This run uses the IHP SG13G2 PDK with a modified .lib file. The gates' delay, capacitance and power values were changed, so the results differ from those of the original IHP SG13G2. The other PDK files (.lef, .gds, wire RC) are unchanged.

===== src/rtl/onehot_pulse_decoder_if.sv =====
// Handshake and output bundle for onehot_pulse_decoder.
// The master side drives requests; the slave side is the decoder itself.
interface onehot_pulse_decoder_if #(
    parameter int SEL_W = 3
) ();
    logic                  en;
    logic                  in_valid;
    logic                  in_ready;
    logic [SEL_W-1:0]      sel;
    logic [(2**SEL_W)-1:0] out_onehot;
    logic                  out_valid;
    logic                  busy;
    logic                  done;

    modport master (
        output en, in_valid, sel,
        input  in_ready, out_onehot, out_valid, busy, done
    );

    modport slave (
        input  en, in_valid, sel,
        output in_ready, out_onehot, out_valid, busy, done
    );
endinterface


===== src/rtl/onehot_pulse_decoder.sv =====
// Sequential 3-to-8 decoder: accepts an encoded index and drives its one-hot line for
// PULSE_LEN cycles, then GAP_LEN idle cycles. ONEHOT_PULSE_QUEUE_EN adds a one-entry request buffer.
module onehot_pulse_decoder #(
    parameter int SEL_W     = 3,
    parameter int PULSE_LEN = 4,
    parameter int GAP_LEN   = 1,
    parameter int CNT_W     = 8
) (
    input  logic                   clk,
    input  logic                   rst_n,
    onehot_pulse_decoder_if.slave  bus
);
    localparam int N_OUT     = 2**SEL_W;
    localparam int PULSE_EFF = (PULSE_LEN < 1) ? 1 : PULSE_LEN;
    localparam bit HAS_GAP   = (GAP_LEN > 0);

    localparam logic [CNT_W-1:0] CNT_ZERO   = {CNT_W{1'b0}};
    localparam logic [CNT_W-1:0] CNT_ONE    = {{(CNT_W-1){1'b0}}, 1'b1};
    localparam logic [CNT_W-1:0] PULSE_LOAD = CNT_W'(PULSE_EFF - 1);
    localparam logic [CNT_W-1:0] GAP_LOAD   = CNT_W'(HAS_GAP ? GAP_LEN - 1 : 0);

    typedef enum logic [1:0] {
        ST_IDLE  = 2'd0,
        ST_DRIVE = 2'd1,
        ST_GAP   = 2'd2
    } state_t;

    state_t             r_state;
    logic [CNT_W-1:0]   r_cnt;
    logic [SEL_W-1:0]   r_sel;
    logic [N_OUT-1:0]   r_onehot;
    logic               r_out_valid;
    logic               r_busy;
    logic               r_done;

    logic               w_in_ready;
    logic               w_accept;
    logic               w_pend_valid;
    logic [SEL_W-1:0]   w_pend_sel;
    logic               w_slot;
    logic               w_launch;

`ifdef ONEHOT_PULSE_QUEUE_EN
    logic               r_buf_full;
    logic [SEL_W-1:0]   r_buf_sel;
`endif

    function automatic logic [N_OUT-1:0] f_decode(input logic [SEL_W-1:0] idx);
        f_decode = {{(N_OUT-1){1'b0}}, 1'b1} << idx;
    endfunction

    // Handshake, pending-request selection and the "may start a new pulse" slot
    always_comb begin
        w_in_ready   = 1'b0;
        w_accept     = 1'b0;
        w_pend_valid = 1'b0;
        w_pend_sel   = {SEL_W{1'b0}};
        w_slot       = 1'b0;
`ifdef ONEHOT_PULSE_QUEUE_EN
        w_in_ready   = bus.en && !r_buf_full;
        w_accept     = bus.in_valid && w_in_ready;
        w_pend_valid = r_buf_full || w_accept;
        if (r_buf_full) begin
            w_pend_sel = r_buf_sel;
        end else begin
            w_pend_sel = bus.sel;
        end
`else
        w_in_ready   = bus.en && (r_state == ST_IDLE);
        w_accept     = bus.in_valid && w_in_ready;
        w_pend_valid = w_accept;
        w_pend_sel   = bus.sel;
`endif
        // A slot is the edge at which the block would otherwise fall back to IDLE
        case (r_state)
            ST_IDLE:  w_slot = 1'b1;
            ST_DRIVE: w_slot = bus.en && (r_cnt == CNT_ZERO) && !HAS_GAP;
            ST_GAP:   w_slot = (r_cnt == CNT_ZERO);
            default:  w_slot = 1'b0;
        endcase
        w_launch = w_slot && w_pend_valid;
    end

    // Main FSM with registered outputs
    always_ff @(posedge clk) begin
        if (!rst_n) begin
            r_state     <= ST_IDLE;
            r_cnt       <= CNT_ZERO;
            r_sel       <= {SEL_W{1'b0}};
            r_onehot    <= {N_OUT{1'b0}};
            r_out_valid <= 1'b0;
            r_busy      <= 1'b0;
            r_done      <= 1'b0;
        end else begin
            case (r_state)
                ST_IDLE: begin
                    if (w_launch) begin
                        r_state     <= ST_DRIVE;
                        r_cnt       <= PULSE_LOAD;
                        r_sel       <= w_pend_sel;
                        r_onehot    <= f_decode(w_pend_sel);
                        r_out_valid <= 1'b1;
                        r_busy      <= 1'b1;
                        r_done      <= (PULSE_LOAD == CNT_ZERO);
                    end else begin
                        r_onehot    <= {N_OUT{1'b0}};
                        r_out_valid <= 1'b0;
                        r_busy      <= 1'b0;
                        r_done      <= 1'b0;
                    end
                end
                ST_DRIVE: begin
                    if (!bus.en) begin
                        r_state     <= ST_IDLE;
                        r_cnt       <= CNT_ZERO;
                        r_onehot    <= {N_OUT{1'b0}};
                        r_out_valid <= 1'b0;
                        r_busy      <= 1'b0;
                        r_done      <= 1'b0;
                    end else if (r_cnt != CNT_ZERO) begin
                        r_cnt       <= r_cnt - CNT_ONE;
                        r_onehot    <= f_decode(r_sel);
                        r_done      <= (r_cnt == CNT_ONE);
                    end else if (HAS_GAP) begin
                        r_state     <= ST_GAP;
                        r_cnt       <= GAP_LOAD;
                        r_onehot    <= {N_OUT{1'b0}};
                        r_out_valid <= 1'b0;
                        r_busy      <= 1'b1;
                        r_done      <= 1'b0;
                    end else if (w_launch) begin
                        r_cnt       <= PULSE_LOAD;
                        r_sel       <= w_pend_sel;
                        r_onehot    <= f_decode(w_pend_sel);
                        r_out_valid <= 1'b1;
                        r_done      <= (PULSE_LOAD == CNT_ZERO);
                    end else begin
                        r_state     <= ST_IDLE;
                        r_onehot    <= {N_OUT{1'b0}};
                        r_out_valid <= 1'b0;
                        r_busy      <= 1'b0;
                        r_done      <= 1'b0;
                    end
                end
                ST_GAP: begin
                    // en does not shorten the gap; only the counter ends it
                    if (r_cnt != CNT_ZERO) begin
                        r_cnt       <= r_cnt - CNT_ONE;
                    end else if (w_launch) begin
                        r_state     <= ST_DRIVE;
                        r_cnt       <= PULSE_LOAD;
                        r_sel       <= w_pend_sel;
                        r_onehot    <= f_decode(w_pend_sel);
                        r_out_valid <= 1'b1;
                        r_done      <= (PULSE_LOAD == CNT_ZERO);
                    end else begin
                        r_state     <= ST_IDLE;
                        r_busy      <= 1'b0;
                    end
                end
                default: begin
                    r_state     <= ST_IDLE;
                    r_cnt       <= CNT_ZERO;
                    r_onehot    <= {N_OUT{1'b0}};
                    r_out_valid <= 1'b0;
                    r_busy      <= 1'b0;
                    r_done      <= 1'b0;
                end
            endcase
        end
    end

`ifdef ONEHOT_PULSE_QUEUE_EN
    // One-entry request buffer: filled by accepts that cannot launch, drained at the next slot
    always_ff @(posedge clk) begin
        if (!rst_n) begin
            r_buf_full <= 1'b0;
            r_buf_sel  <= {SEL_W{1'b0}};
        end else if ((r_state == ST_DRIVE) && !bus.en) begin
            r_buf_full <= 1'b0;
        end else if (w_launch && r_buf_full) begin
            r_buf_full <= 1'b0;
        end else if (w_accept && !w_launch) begin
            r_buf_full <= 1'b1;
            r_buf_sel  <= bus.sel;
        end else begin
            r_buf_full <= r_buf_full;
        end
    end
`endif

    assign bus.in_ready   = w_in_ready;
    assign bus.out_onehot = r_onehot;
    assign bus.out_valid  = r_out_valid;
    assign bus.busy       = r_busy;
    assign bus.done       = r_done;
endmodule


===== src/flat_wrapper.sv =====
// flat-port wrapper written by rule: the top's interface ports become plain ports
module onehot_pulse_decoder_flat 
#(
    parameter int SEL_W     = 3,
    parameter int PULSE_LEN = 4,
    parameter int GAP_LEN   = 1,
    parameter int CNT_W     = 8
)
  (clk, rst_n, bus_en, bus_in_valid, bus_sel, bus_in_ready, bus_out_onehot, bus_out_valid, bus_busy, bus_done);
  onehot_pulse_decoder_if #(.SEL_W(SEL_W)) bus_i ();
  input  logic clk;
  input  logic rst_n;
  input wire logic [$bits(bus_i.en)-1:0] bus_en;
  input wire logic [$bits(bus_i.in_valid)-1:0] bus_in_valid;
  input wire logic [$bits(bus_i.sel)-1:0] bus_sel;
  output wire logic [$bits(bus_i.in_ready)-1:0] bus_in_ready;
  output wire logic [$bits(bus_i.out_onehot)-1:0] bus_out_onehot;
  output wire logic [$bits(bus_i.out_valid)-1:0] bus_out_valid;
  output wire logic [$bits(bus_i.busy)-1:0] bus_busy;
  output wire logic [$bits(bus_i.done)-1:0] bus_done;
  assign bus_i.en = bus_en;
  assign bus_i.in_valid = bus_in_valid;
  assign bus_i.sel = bus_sel;
  assign bus_in_ready = bus_i.in_ready;
  assign bus_out_onehot = bus_i.out_onehot;
  assign bus_out_valid = bus_i.out_valid;
  assign bus_busy = bus_i.busy;
  assign bus_done = bus_i.done;
  onehot_pulse_decoder #(.SEL_W(SEL_W), .PULSE_LEN(PULSE_LEN), .GAP_LEN(GAP_LEN), .CNT_W(CNT_W)) u_core (.clk(clk), .rst_n(rst_n), .bus(bus_i));
endmodule

===== config.mk =====
export PLATFORM = ihp-sg13g2
export DESIGN_NAME = onehot_pulse_decoder_flat
export DESIGN_NICKNAME = d
export VERILOG_FILES = /design/src/rtl/onehot_pulse_decoder_if.sv /design/src/rtl/onehot_pulse_decoder.sv /design/src/flat_wrapper.sv
export SDC_FILE = /design/constraint.sdc
export NUM_CORES = 1
export LEC_CHECK = 0
export BUFFER_PORTS_ARGS = -buffer_cell sg13g2_buf_2
export CAP_MARGIN = 40
export CORE_MARGIN = 24
export CORE_UTILIZATION = 35
export DETAILED_ROUTE_END_ITERATION = 10
export LIB_FILES = /design/modified/sg13g2_stdcell_typ_1p20V_25C.lib
export RECOVER_POWER = 50
export SETUP_SLACK_MARGIN = 0.4
export SYNTH_ARGS = -nofsm -noshare
export SYNTH_HDL_FRONTEND = slang
export SYNTH_SLANG_ARGS = --single-unit

===== constraint.sdc =====
create_clock -name clk -period 1 [get_ports clk]
set_input_delay 0.15 -clock clk [delete_from_list [all_inputs] [get_ports clk]]
set_output_delay 0.15 -clock clk [all_outputs]
set_load 0.005 [all_outputs]

===== ihp-sg13g2_excerpts/config.mk =====
# Excerpt of ihp-sg13g2/config.mk
# A value set with ?= is a default, which the design's own settings replace.
export DONT_USE_CELLS += \
sg13g2_lgcp_1 \
sg13g2_sighold \
sg13g2_slgcp_1 \
sg13g2_dfrbp_2
export IO_PLACER_V ?= Metal2
export IO_PLACER_H ?= Metal3
export MIN_ROUTING_LAYER    ?= Metal2
export MAX_ROUTING_LAYER    ?= Metal5

===== ihp-sg13g2_excerpts/tech.lef =====
# Excerpt of ihp-sg13g2/lef/sg13g2_tech.lef
LAYER Metal2
  TYPE ROUTING ;
  DIRECTION VERTICAL ;
  PITCH 0.48 ;
  WIDTH 0.20 ;
END Metal2
LAYER Metal3
  TYPE ROUTING ;
  DIRECTION HORIZONTAL ;
  PITCH 0.42 ;
  WIDTH 0.20 ;
END Metal3
LAYER Metal4
  TYPE ROUTING ;
  DIRECTION VERTICAL ;
  PITCH 0.48 ;
  WIDTH 0.20 ;
END Metal4
LAYER Metal5
  TYPE ROUTING ;
  DIRECTION HORIZONTAL ;
  PITCH 0.42 ;
  WIDTH 0.20 ;
END Metal5
# Excerpt of ihp-sg13g2/lef/sg13g2_stdcell.lef
SITE CoreSite
  CLASS CORE ;
  SIZE 0.48 BY 3.78 ;
END CoreSite

===== ihp-sg13g2_excerpts/setRC.tcl =====
# Excerpt of ihp-sg13g2/setRC.tcl
# Resistance in kohm and capacitance in pF, per um of wire. Final timing uses extracted values instead.
set_layer_rc -layer Metal2 -resistance 2.53519E-03 -capacitance 1.69121E-04
set_layer_rc -layer Metal3 -resistance 1.54329E-03 -capacitance 1.82832E-04
set_layer_rc -layer Metal4 -resistance 6.31424E-04 -capacitance 1.66454E-04
set_layer_rc -layer Metal5 -resistance 6.84051E-04 -capacitance 8.57431E-05
set_wire_rc -signal -resistance 2.07259E-03 -capacitance 1.73072E-04
set_wire_rc -clock -resistance 2.48603E-03 -capacitance 1.44812E-04

===== ihp-sg13g2_excerpts/modified/cells.lib =====
/* Modified .lib (not the original IHP SG13G2 values) */
/* An excerpt, not the whole library; the values are the modified ones that the flow read. Cells:
   for some kinds of gate, the type with the most total area after synthesis. It also covers part of
   the worst setup path after synthesis. Some of that path's arcs have their delay table, with only
   the index points near the path's slews and loads. Of an arc's conditions, only those that set its
   delay on the path are kept. Further tables are examples, with their first few index points only.
   Everything else is left out. */
/* /design/modified/sg13g2_stdcell_typ_1p20V_25C.lib (modified) */
library (sg13g2_stdcell_typ_1p20V_25C) {
  delay_model : table_lookup;
  capacitive_load_unit (1,pf);
  leakage_power_unit : "1pW";
  time_unit : "1ns";
  voltage_unit : "1V";
  input_threshold_pct_fall : 50;
  input_threshold_pct_rise : 50;
  nom_voltage : 1.2;
  output_threshold_pct_fall : 50;
  output_threshold_pct_rise : 50;
  slew_lower_threshold_pct_fall : 20;
  slew_lower_threshold_pct_rise : 20;
  slew_upper_threshold_pct_fall : 80;
  slew_upper_threshold_pct_rise : 80;
  power_lut_template (POWER_7x7ds1) {
    variable_1 : input_transition_time;
    variable_2 : total_output_net_capacitance;
  }
  lu_table_template (TIMING_DELAY_7x7ds1) {
    variable_1 : input_net_transition;
    variable_2 : total_output_net_capacitance;
  }
  power_lut_template (passive_POWER_7x1ds1) {
    variable_1 : input_transition_time;
  }
  cell (sg13g2_a21oi_1) {
    area : 9.072;
    cell_leakage_power : 226.664;
    pin (Y) {
      direction : "output";
      function : "!((A1*A2)+B1)";
      internal_power () {
        related_pin : "B1";
        rise_power (POWER_7x7ds1) {
          index_1 ("0.0186, 0.0966");
          index_2 ("0.001, 0.0234, 0.039");
          values ( \
            "0.00180792, 0.00216864, 0.00213536", \
            "0.00176, 0.00196801, 0.00200673" \
          );
        }
      }
    }
    pin (A1) {
      direction : "input";
      capacitance : 0.002381;
    }
    pin (A2) {
      direction : "input";
      capacitance : 0.0024091;
    }
    pin (B1) {
      direction : "input";
      capacitance : 0.00227385;
    }
  }
  cell (sg13g2_a221oi_1) {
    area : 14.5152;
    pin (Y) {
      direction : "output";
      function : "!((A1*A2)+(B1*B2)+C1)";
      timing () {
        related_pin : "A2";
        timing_sense : negative_unate;
        timing_type : combinational;
        when : "(A1 * B1 * !B2 * !C1)";
        cell_rise (TIMING_DELAY_7x7ds1) {
          index_1 ("0.0186, 0.0966, 0.174, 0.3294");
          index_2 ("0.001, 0.0234, 0.039");
          values ( \
            "0.0996416, 0.267354, 0.382628", \
            "0.125066, 0.293835, 0.409282", \
            "0.142338, 0.313506, 0.429138", \
            "0.168191, 0.349053, 0.466038" \
          );
        }
      }
    }
    pin (A1) {
      direction : "input";
      capacitance : 0.00234357;
    }
    pin (A2) {
      direction : "input";
      capacitance : 0.00237195;
    }
    pin (B1) {
      direction : "input";
      capacitance : 0.00231038;
    }
    pin (B2) {
      direction : "input";
      capacitance : 0.00238627;
    }
    pin (C1) {
      direction : "input";
      capacitance : 0.00225616;
    }
  }
  cell (sg13g2_a22oi_1) {
    area : 10.8486;
    pin (Y) {
      direction : "output";
      function : "!((A1*A2)+(B1*B2))";
      timing () {
        related_pin : "A1";
        timing_sense : negative_unate;
        timing_type : combinational;
        when : "(A2 * B1)";
        cell_fall (TIMING_DELAY_7x7ds1) {
          index_1 ("0.174, 0.3294, 0.6408");
          index_2 ("0.001, 0.0234");
          values ( \
            "0.081032, 0.18406", \
            "0.105138, 0.234206", \
            "0.138816, 0.309427" \
          );
        }
      }
    }
    pin (A1) {
      direction : "input";
      capacitance : 0.00245185;
    }
    pin (A2) {
      direction : "input";
      capacitance : 0.0024456;
    }
    pin (B1) {
      direction : "input";
      capacitance : 0.00239992;
    }
    pin (B2) {
      direction : "input";
      capacitance : 0.00238216;
    }
  }
  cell (sg13g2_and2_1) {
    area : 9.072;
    cell_leakage_power : 180.269;
    pin (X) {
      direction : "output";
      function : "(A*B)";
      timing () {
        related_pin : "A";
        timing_sense : positive_unate;
        timing_type : combinational;
        cell_rise (TIMING_DELAY_7x7ds1) {
          index_1 ("0.0186, 0.0966");
          index_2 ("0.001, 0.0234");
          values ( \
            "0.0603307, 0.122925", \
            "0.0896234, 0.153103" \
          );
        }
      }
    }
    pin (A) {
      direction : "input";
      capacitance : 0.00241543;
    }
    pin (B) {
      direction : "input";
      capacitance : 0.00240931;
    }
  }
  cell (sg13g2_buf_1) {
    area : 7.2576;
    cell_leakage_power : 173.198;
    pin (X) {
      direction : "output";
      function : "A";
      timing () {
        related_pin : "A";
        timing_sense : positive_unate;
        timing_type : combinational;
        cell_rise (TIMING_DELAY_7x7ds1) {
          index_1 ("0.0186, 0.0966");
          index_2 ("0.001, 0.0234, 0.039");
          values ( \
            "0.0685872, 0.159135, 0.21927", \
            "0.114505, 0.205935, 0.266167" \
          );
        }
      }
    }
    pin (A) {
      direction : "input";
      capacitance : 0.00235393;
    }
  }
  cell (sg13g2_dfrbpq_1) {
    area : 48.9888;
    cell_leakage_power : 918.929;
    pin (Q) {
      direction : "output";
      function : "IQ";
      timing () {
        related_pin : "CLK";
        timing_sense : non_unate;
        timing_type : rising_edge;
        cell_fall (TIMING_DELAY_7x7ds1) {
          index_1 ("0.0186, 0.0966, 0.174");
          index_2 ("0.001, 0.0234");
          values ( \
            "0.112628, 0.152656", \
            "0.140083, 0.180203", \
            "0.158539, 0.198638" \
          );
        }
      }
    }
    pin (CLK) {
      direction : "input";
      capacitance : 0.00276968;
      internal_power () {
        rise_power (passive_POWER_7x1ds1) {
          index_1 ("0.0186, 0.0966");
          values ( \
            "0.00762229, 0.00735574" \
          );
        }
      }
    }
    pin (D) {
      direction : "input";
      capacitance : 0.00141962;
    }
    pin (RESET_B) {
      direction : "input";
      capacitance : 0.00508666;
    }
    ff (IQ,IQN) {
      clear : "RESET_B'";
      clocked_on : "CLK";
      next_state : "D";
    }
  }
  cell (sg13g2_inv_1) {
    area : 5.4432;
    cell_leakage_power : 123.486;
    pin (Y) {
      direction : "output";
      function : "!(A)";
      timing () {
        related_pin : "A";
        timing_sense : negative_unate;
        timing_type : combinational;
        cell_rise (TIMING_DELAY_7x7ds1) {
          index_1 ("0.0186, 0.0966");
          index_2 ("0.001, 0.0234, 0.039");
          values ( \
            "0.0224155, 0.0925376, 0.139669", \
            "0.0434184, 0.138843, 0.187853" \
          );
        }
      }
    }
    pin (A) {
      direction : "input";
      capacitance : 0.00243733;
    }
  }
  cell (sg13g2_mux2_1) {
    area : 18.144;
    cell_leakage_power : 298.07;
    pin (X) {
      direction : "output";
      function : "(!S*A0)+(S*A1)";
      timing () {
        related_pin : "A0";
        timing_sense : positive_unate;
        timing_type : combinational;
        cell_rise (TIMING_DELAY_7x7ds1) {
          index_1 ("0.0186, 0.0966");
          index_2 ("0.001, 0.0234");
          values ( \
            "0.0598771, 0.1134", \
            "0.0867929, 0.140568" \
          );
        }
      }
    }
    pin (A0) {
      direction : "input";
      capacitance : 0.00319763;
    }
    pin (A1) {
      direction : "input";
      capacitance : 0.0033173;
    }
    pin (S) {
      direction : "input";
      capacitance : 0.00580786;
    }
  }
  cell (sg13g2_nand2_1) {
    area : 7.2576;
    cell_leakage_power : 108.057;
    pin (Y) {
      direction : "output";
      function : "!(A*B)";
      timing () {
        related_pin : "A";
        timing_sense : negative_unate;
        timing_type : combinational;
        cell_rise (TIMING_DELAY_7x7ds1) {
          index_1 ("0.0186, 0.0966, 0.174");
          index_2 ("0.001, 0.0234, 0.039");
          values ( \
            "0.0204462, 0.0781743, 0.117086", \
            "0.039335, 0.116562, 0.156862", \
            "0.0487614, 0.146977, 0.192091" \
          );
        }
      }
    }
    pin (A) {
      direction : "input";
      capacitance : 0.00222217;
    }
    pin (B) {
      direction : "input";
      capacitance : 0.00229315;
    }
  }
  cell (sg13g2_nor2_1) {
    area : 7.2576;
    pin (Y) {
      direction : "output";
      function : "!(A+B)";
      timing () {
        related_pin : "B";
        timing_sense : negative_unate;
        timing_type : combinational;
        cell_fall (TIMING_DELAY_7x7ds1) {
          index_1 ("0.0186, 0.0966");
          index_2 ("0.001, 0.0234");
          values ( \
            "0.0234744, 0.0789024", \
            "0.0462203, 0.128166" \
          );
        }
      }
    }
    pin (A) {
      direction : "input";
      capacitance : 0.00246295;
    }
    pin (B) {
      direction : "input";
      capacitance : 0.00236444;
    }
  }
  cell (sg13g2_nor3_1) {
    area : 9.072;
    cell_leakage_power : 145.479;
    pin (Y) {
      direction : "output";
      function : "!(A+B+C)";
    }
    pin (A) {
      direction : "input";
      capacitance : 0.00243889;
    }
    pin (B) {
      direction : "input";
      capacitance : 0.00244803;
    }
    pin (C) {
      direction : "input";
      capacitance : 0.002348;
    }
  }
  cell (sg13g2_nor4_2) {
    area : 21.7728;
    pin (Y) {
      direction : "output";
      function : "!(A+B+C+D)";
      timing () {
        related_pin : "A";
        timing_sense : negative_unate;
        timing_type : combinational;
        cell_rise (TIMING_DELAY_7x7ds1) {
          index_1 ("0.0186, 0.0966");
          index_2 ("0.001, 0.0468");
          values ( \
            "0.118988, 0.413142", \
            "0.146226, 0.440968" \
          );
        }
      }
    }
    pin (A) {
      direction : "input";
      capacitance : 0.00466469;
    }
    pin (B) {
      direction : "input";
      capacitance : 0.0046309;
    }
    pin (C) {
      direction : "input";
      capacitance : 0.00459437;
    }
    pin (D) {
      direction : "input";
      capacitance : 0.00448252;
    }
  }
  cell (sg13g2_o21ai_1) {
    area : 9.072;
    cell_leakage_power : 177.296;
    pin (Y) {
      direction : "output";
      function : "!((A1+A2)*B1)";
      timing () {
        related_pin : "A1";
        timing_sense : negative_unate;
        timing_type : combinational;
        cell_rise (TIMING_DELAY_7x7ds1) {
          index_1 ("0.0186, 0.0966");
          index_2 ("0.001, 0.0234, 0.039");
          values ( \
            "0.0588205, 0.196792, 0.291266", \
            "0.0839065, 0.225308, 0.320031" \
          );
        }
      }
      internal_power () {
        related_pin : "B1";
        rise_power (POWER_7x7ds1) {
          index_1 ("0.0186, 0.0966, 0.174");
          index_2 ("0.001, 0.0234, 0.039");
          values ( \
            "0.00117378, 0.00152972, 0.00152444", \
            "0.00106748, 0.00136613, 0.00139314", \
            "0.00117025, 0.00126587, 0.00136038" \
          );
        }
      }
    }
    pin (A1) {
      direction : "input";
      capacitance : 0.00337155;
    }
    pin (A2) {
      direction : "input";
      capacitance : 0.0033406;
    }
    pin (B1) {
      direction : "input";
      capacitance : 0.00320963;
    }
  }
  cell (sg13g2_or2_1) {
    area : 9.072;
    cell_leakage_power : 294.131;
    pin (X) {
      direction : "output";
      function : "(A+B)";
      timing () {
        related_pin : "A";
        timing_sense : positive_unate;
        timing_type : combinational;
        cell_rise (TIMING_DELAY_7x7ds1) {
          index_1 ("0.0186, 0.0966, 0.174");
          index_2 ("0.001, 0.0234");
          values ( \
            "0.0682037, 0.148033", \
            "0.113172, 0.193634", \
            "0.142171, 0.223685" \
          );
        }
      }
    }
    pin (A) {
      direction : "input";
      capacitance : 0.00259219;
    }
    pin (B) {
      direction : "input";
      capacitance : 0.00241198;
    }
  }
  cell (sg13g2_tiehi) {
    area : 7.2576;
    cell_leakage_power : 138.778;
    pin (L_HI) {
      direction : "output";
      function : "1";
    }
  }
}

(results with the modified .lib)
---- The excerpt's cells in the synthesized netlist ----
cells by type
  library cell      count  total area (sq um)
  dfrbpq_1          24     1175.7
  a21oi_1           21     190.5
  a22oi_1           12     130.2
  o21ai_1           13     117.9
  nor3_1            10     90.7
  nand2_1           10     72.6
  nor2_1            10     72.6
  a221oi_1          4      58.1
  mux2_1            3      54.4
  and2_1            5      45.4
  buf_1             6      43.5
  inv_1             6      32.7
  nor4_2            1      21.8
  or2_1             2      18.1
  tiehi             1      7.3
  other types (10)  25     254.0
  all cells         153    2385.5

---- Worst setup path after synthesis, arc by arc ----
No wires, ideal clock.
launch
  path kind ............................... reg-to-reg
  launch clock arrival .................... 0.0000 ns
arcs
  library cell  arc       edges         input slew (ns)  fanout  load (pF)  cell delay (ns)
  dfrbpq_1      CLK to Q  rise to fall  0.0000           8       0.0219     0.1435
  nor4_2        A to Y    fall to rise  0.0544           10      0.0256     0.2898
  a22oi_1       A1 to Y   rise to fall  0.2914           6       0.0141     0.1711
  a221oi_1      A2 to Y   fall to rise  0.1275           1       0.0024     0.1428
  nor2_1        B to Y    rise to fall  0.0869           1       0.0014     0.0449
end of the path
  arrival time ............................ 0.7920 ns
  data required time ...................... 0.9101 ns
  path slack .............................. 0.1181 ns

(results with the modified .lib)
==> run metrics <==
Metal2 WL=about 2700 µm; total power=between 0.001 and 0.0015 W; CTS tree=done; Final period util=94.6%; Die Area=~17000 µm²; top_reg_cell synth=dfrbpq_1; Crit path required time=between 1 and 1.5 ns; combinational fraction of design power=roughly 14%; crit path DAT=1.14 ns; # fillers=398; register area=1190 µm²; Ys Warns=1; P_int=0.00112 W; Post-Syn Area per Cell=around 16 µm²; most used cell, CP=buf_2; vias in the first global route=~1300; Setup crit start kind=flip-flop; Rows=21; clock share of power=22.6%; clk slew on worst S/H paths=0.07 ns; worst min path class=in -> reg; All-Layer GR Usage=4.09%; initial antenna violation count=0; Core ar.=6550 µm²; leading area contributor after synthesis=dfrbpq_1; critical path fanouts, max=6; synth top area cells=dfrbpq_1 (49%), a21oi_1 (8.0%), a22oi_1 (5.5%), o21ai_1 (4.9%), nor3_1 (3.8%); total CTS buffers=5; slowest CP cell=buf_2; grt ovf=0; largest family of logic cells by synthesized area=compound AO/OA/AOI/OAI gates; non-filler instance count after layout=233; diodes inserted=0; drt wl/cell=21.6 µm; Worst-Margin Slew=between 0.2 and 0.3 ns; detailed-route via count=about 1300; DP Area=~2800 µm²; critical path type=reg -> reg; Tapcells=0; dpl hpwl=about 3500 µm; top-count cell post-synth=dfrbpq_1; Simple-Gate Fraction of Synth Area=between 20% and 30%; initial core utilization=36.4%; post-layout min period=around 0.95 ns; P_leak=481 nW; CTS sink cnt=24; P_sw=roughly 0.00037 W; RSZ-0062 raised after global routing=true; most frequent cells after synthesis=dfrbpq_1 (24), a21oi_1 (21), o21ai_1 (13), a22oi_1 (12); final setup fails=0; share of the synthesized area in the top cell type=49.3%; Design Area, Final=3380 µm²; Starting DRT DRC Count=124; area occupied by multi-input gates=1260 µm²; setup tns final=0 ns; largest net degree at the start of global routing=9; buffers plus inverters on the worst setup path=2; Clock Latency Late Sink=0.29 ns; max-fanout violation count=0; DIE WIDTH=131 µm; fin. max-slew vios=0; drt total wl=5040 µm; ANT nets after route=0; Synth cell types=25; CP Cell Sequence=nand3b_1 -> buf_2 -> buf_2 -> a21oi_2 -> o21ai_1 -> a21oi_1; Area growth syn-to-layout=41.5%; XOR/XNOR share of the synthesized area=0%; Metal3 wire length=2120 µm; sequential share of power=~63%; CP max stage delay=0.21 ns; Sw Ratio=24.7%; largest delay contributor family on the critical path=buffers and inverters; post-synthesis compound-gate area fraction=21.9%; cells after synthesis=153; DR vias/cell=roughly 5.7; H-tree depth=2; fin util=around half; sequential area share after synthesis=49.3%; Synth Cell Area=between 2000 and 2500 µm²; status=finished clean; pwr/cell area=~440 nW/µm²; Placer Congestion=~0.49; post-synthesis register bit count=24; # Max-Cap Violations=0; Placed Instances=200; Nets=239; fraction of layout cells with a size suffix above 1=27.5%; die height=131 µm; PortBufs=18; DRT Pass-1 Iters=4; Clock Skew=0.00669 ns; global-route wire length before repair=7850 µm; CTS Root Cell=buf_4; maximum buffer depth of the clock tree=2; Metal4 wire length=197 µm; final hold vios=0; max_slew headroom=about nine tenths; maximum VDD drop=4.11 mV; IO Pins=19; Worst Setup End Kind=flip-flop; mux cell area share after synthesis=under 10%; DR DRC count=0; Max Freq=1060 MHz
## registers in the layout, summed over array words and instances, names as in the netlist
signal	count
u_core.bus.done	1
u_core.bus.out_valid	1
u_core.r_state	2
u_core.bus.out_onehot	8
u_core.r_sel	3
u_core.r_cnt	8
u_core.bus.busy	1
## path summary, 6_finish.rpt
check | slack (ns) | endpoint | cells past startpoint | from
min | 0.07 | u_core.bus.out_onehot[4] | 3 | rst_n
max | 0.05 | u_core.r_cnt[2] | 6 | u_core.r_state[1]
min reg2reg | 0.23 | u_core.r_cnt[7] | 2 | u_core.r_cnt[7]
max reg2reg | 0.05 | u_core.r_cnt[2] | 6 | u_core.r_state[1]
## per-layer routing
| layer | part of all wire [%] | GRT usage (%) | vias up |
|---|---|---|---|
| Metal1 | - | - | 704 |
| Metal4 | 3.9 | 0 | 0 |
| Metal3 | 42 | 6.33 | 40 |
| Metal5 | 0 | 0 | - |
| Metal2 | 54 | 10.5 | 578 |
## stage by stage
stage	hold slack, ns	setup WS, ns
finish	0.0660	0.0539
global route	0.0457	-0.0237
CTS	0.0514	0.0424
detailed placement	0.214	-0.0466
global placement	0.214	-0.00388
floorplan	0.205	0.152
## layout by cell type (no fill, tap or decap)
cell,count
buf_1,37
tiehi,24
dfrbpq_1,18
o21ai_1,13
a21oi_1,13
a22oi_1,12
buf_2,12
buf_8,11
nand2_1,10
nor3_2,8
a21oi_2,8
nand2b_1,7
inv_1,6
buf_4,6
dfrbpq_2,6
nor2_2,5
nor4_2,5
nor2_1,5
and2_1,4
a221oi_1,4
nor2b_1,3
mux2_1,3
nand3_1,3
or2_1,2
a21o_1,2
nor3_1,2
nand2_2,1
nand3b_1,1
and2_2,1
or2_2,1
## worst min-delay path: cells and delay by family
family / cells / cell delay (ns)
AOI/OAI and AO/OA: 2 / 0.06
buffers and inverters: 1 / 0.11
## cell families (layout without fill, tap and decap cells)
family / Yosys count / count (layout)
and+or+nand+nor: 58 / 58
AOI/OAI and AO/OA: 52 / 52
DFF: 24 / 24
buffers and inverters: 15 / 72
muxes: 3 / 3
other: 1 / 24
## power by group through the flow
stage          Combinational (W)  Clock (W)  Sequential, W
2_1_floorplan           0.000115          0       0.000948
3_3_place_gp            0.000157          0       0.000951
3_5_place_dp            0.000157          0       0.000951
4_1_cts                 0.000200   0.000351       0.000935
5_1_grt                 0.000243   0.000384       0.000937
6_report                0.000216   0.000337       0.000936
## area by class of cell
type / instances / share of cell area [%]
clock buffer: 8 / 2.79
inverter: 6 / 0.967
multi-input combinational: 113 / 37.3
sequential: 24 / 35.1
tie: 24 / 5.16
timing repair buffer: 58 / 18.6
## what timing repair did
| item | in CTS | in global routing |
|---|---|---|
| resized for setup | 36 | 17 |
| hold buffers | 0 | 0 |
| endpoints found under the setup margin | 36 | 36 |
| setup buffers | 21 | 4 |
| hold endpoints to repair | 0 | 0 |
| pin swaps | 36 | 20 |
No activity file was read; power rests on OpenSTA's default activity.
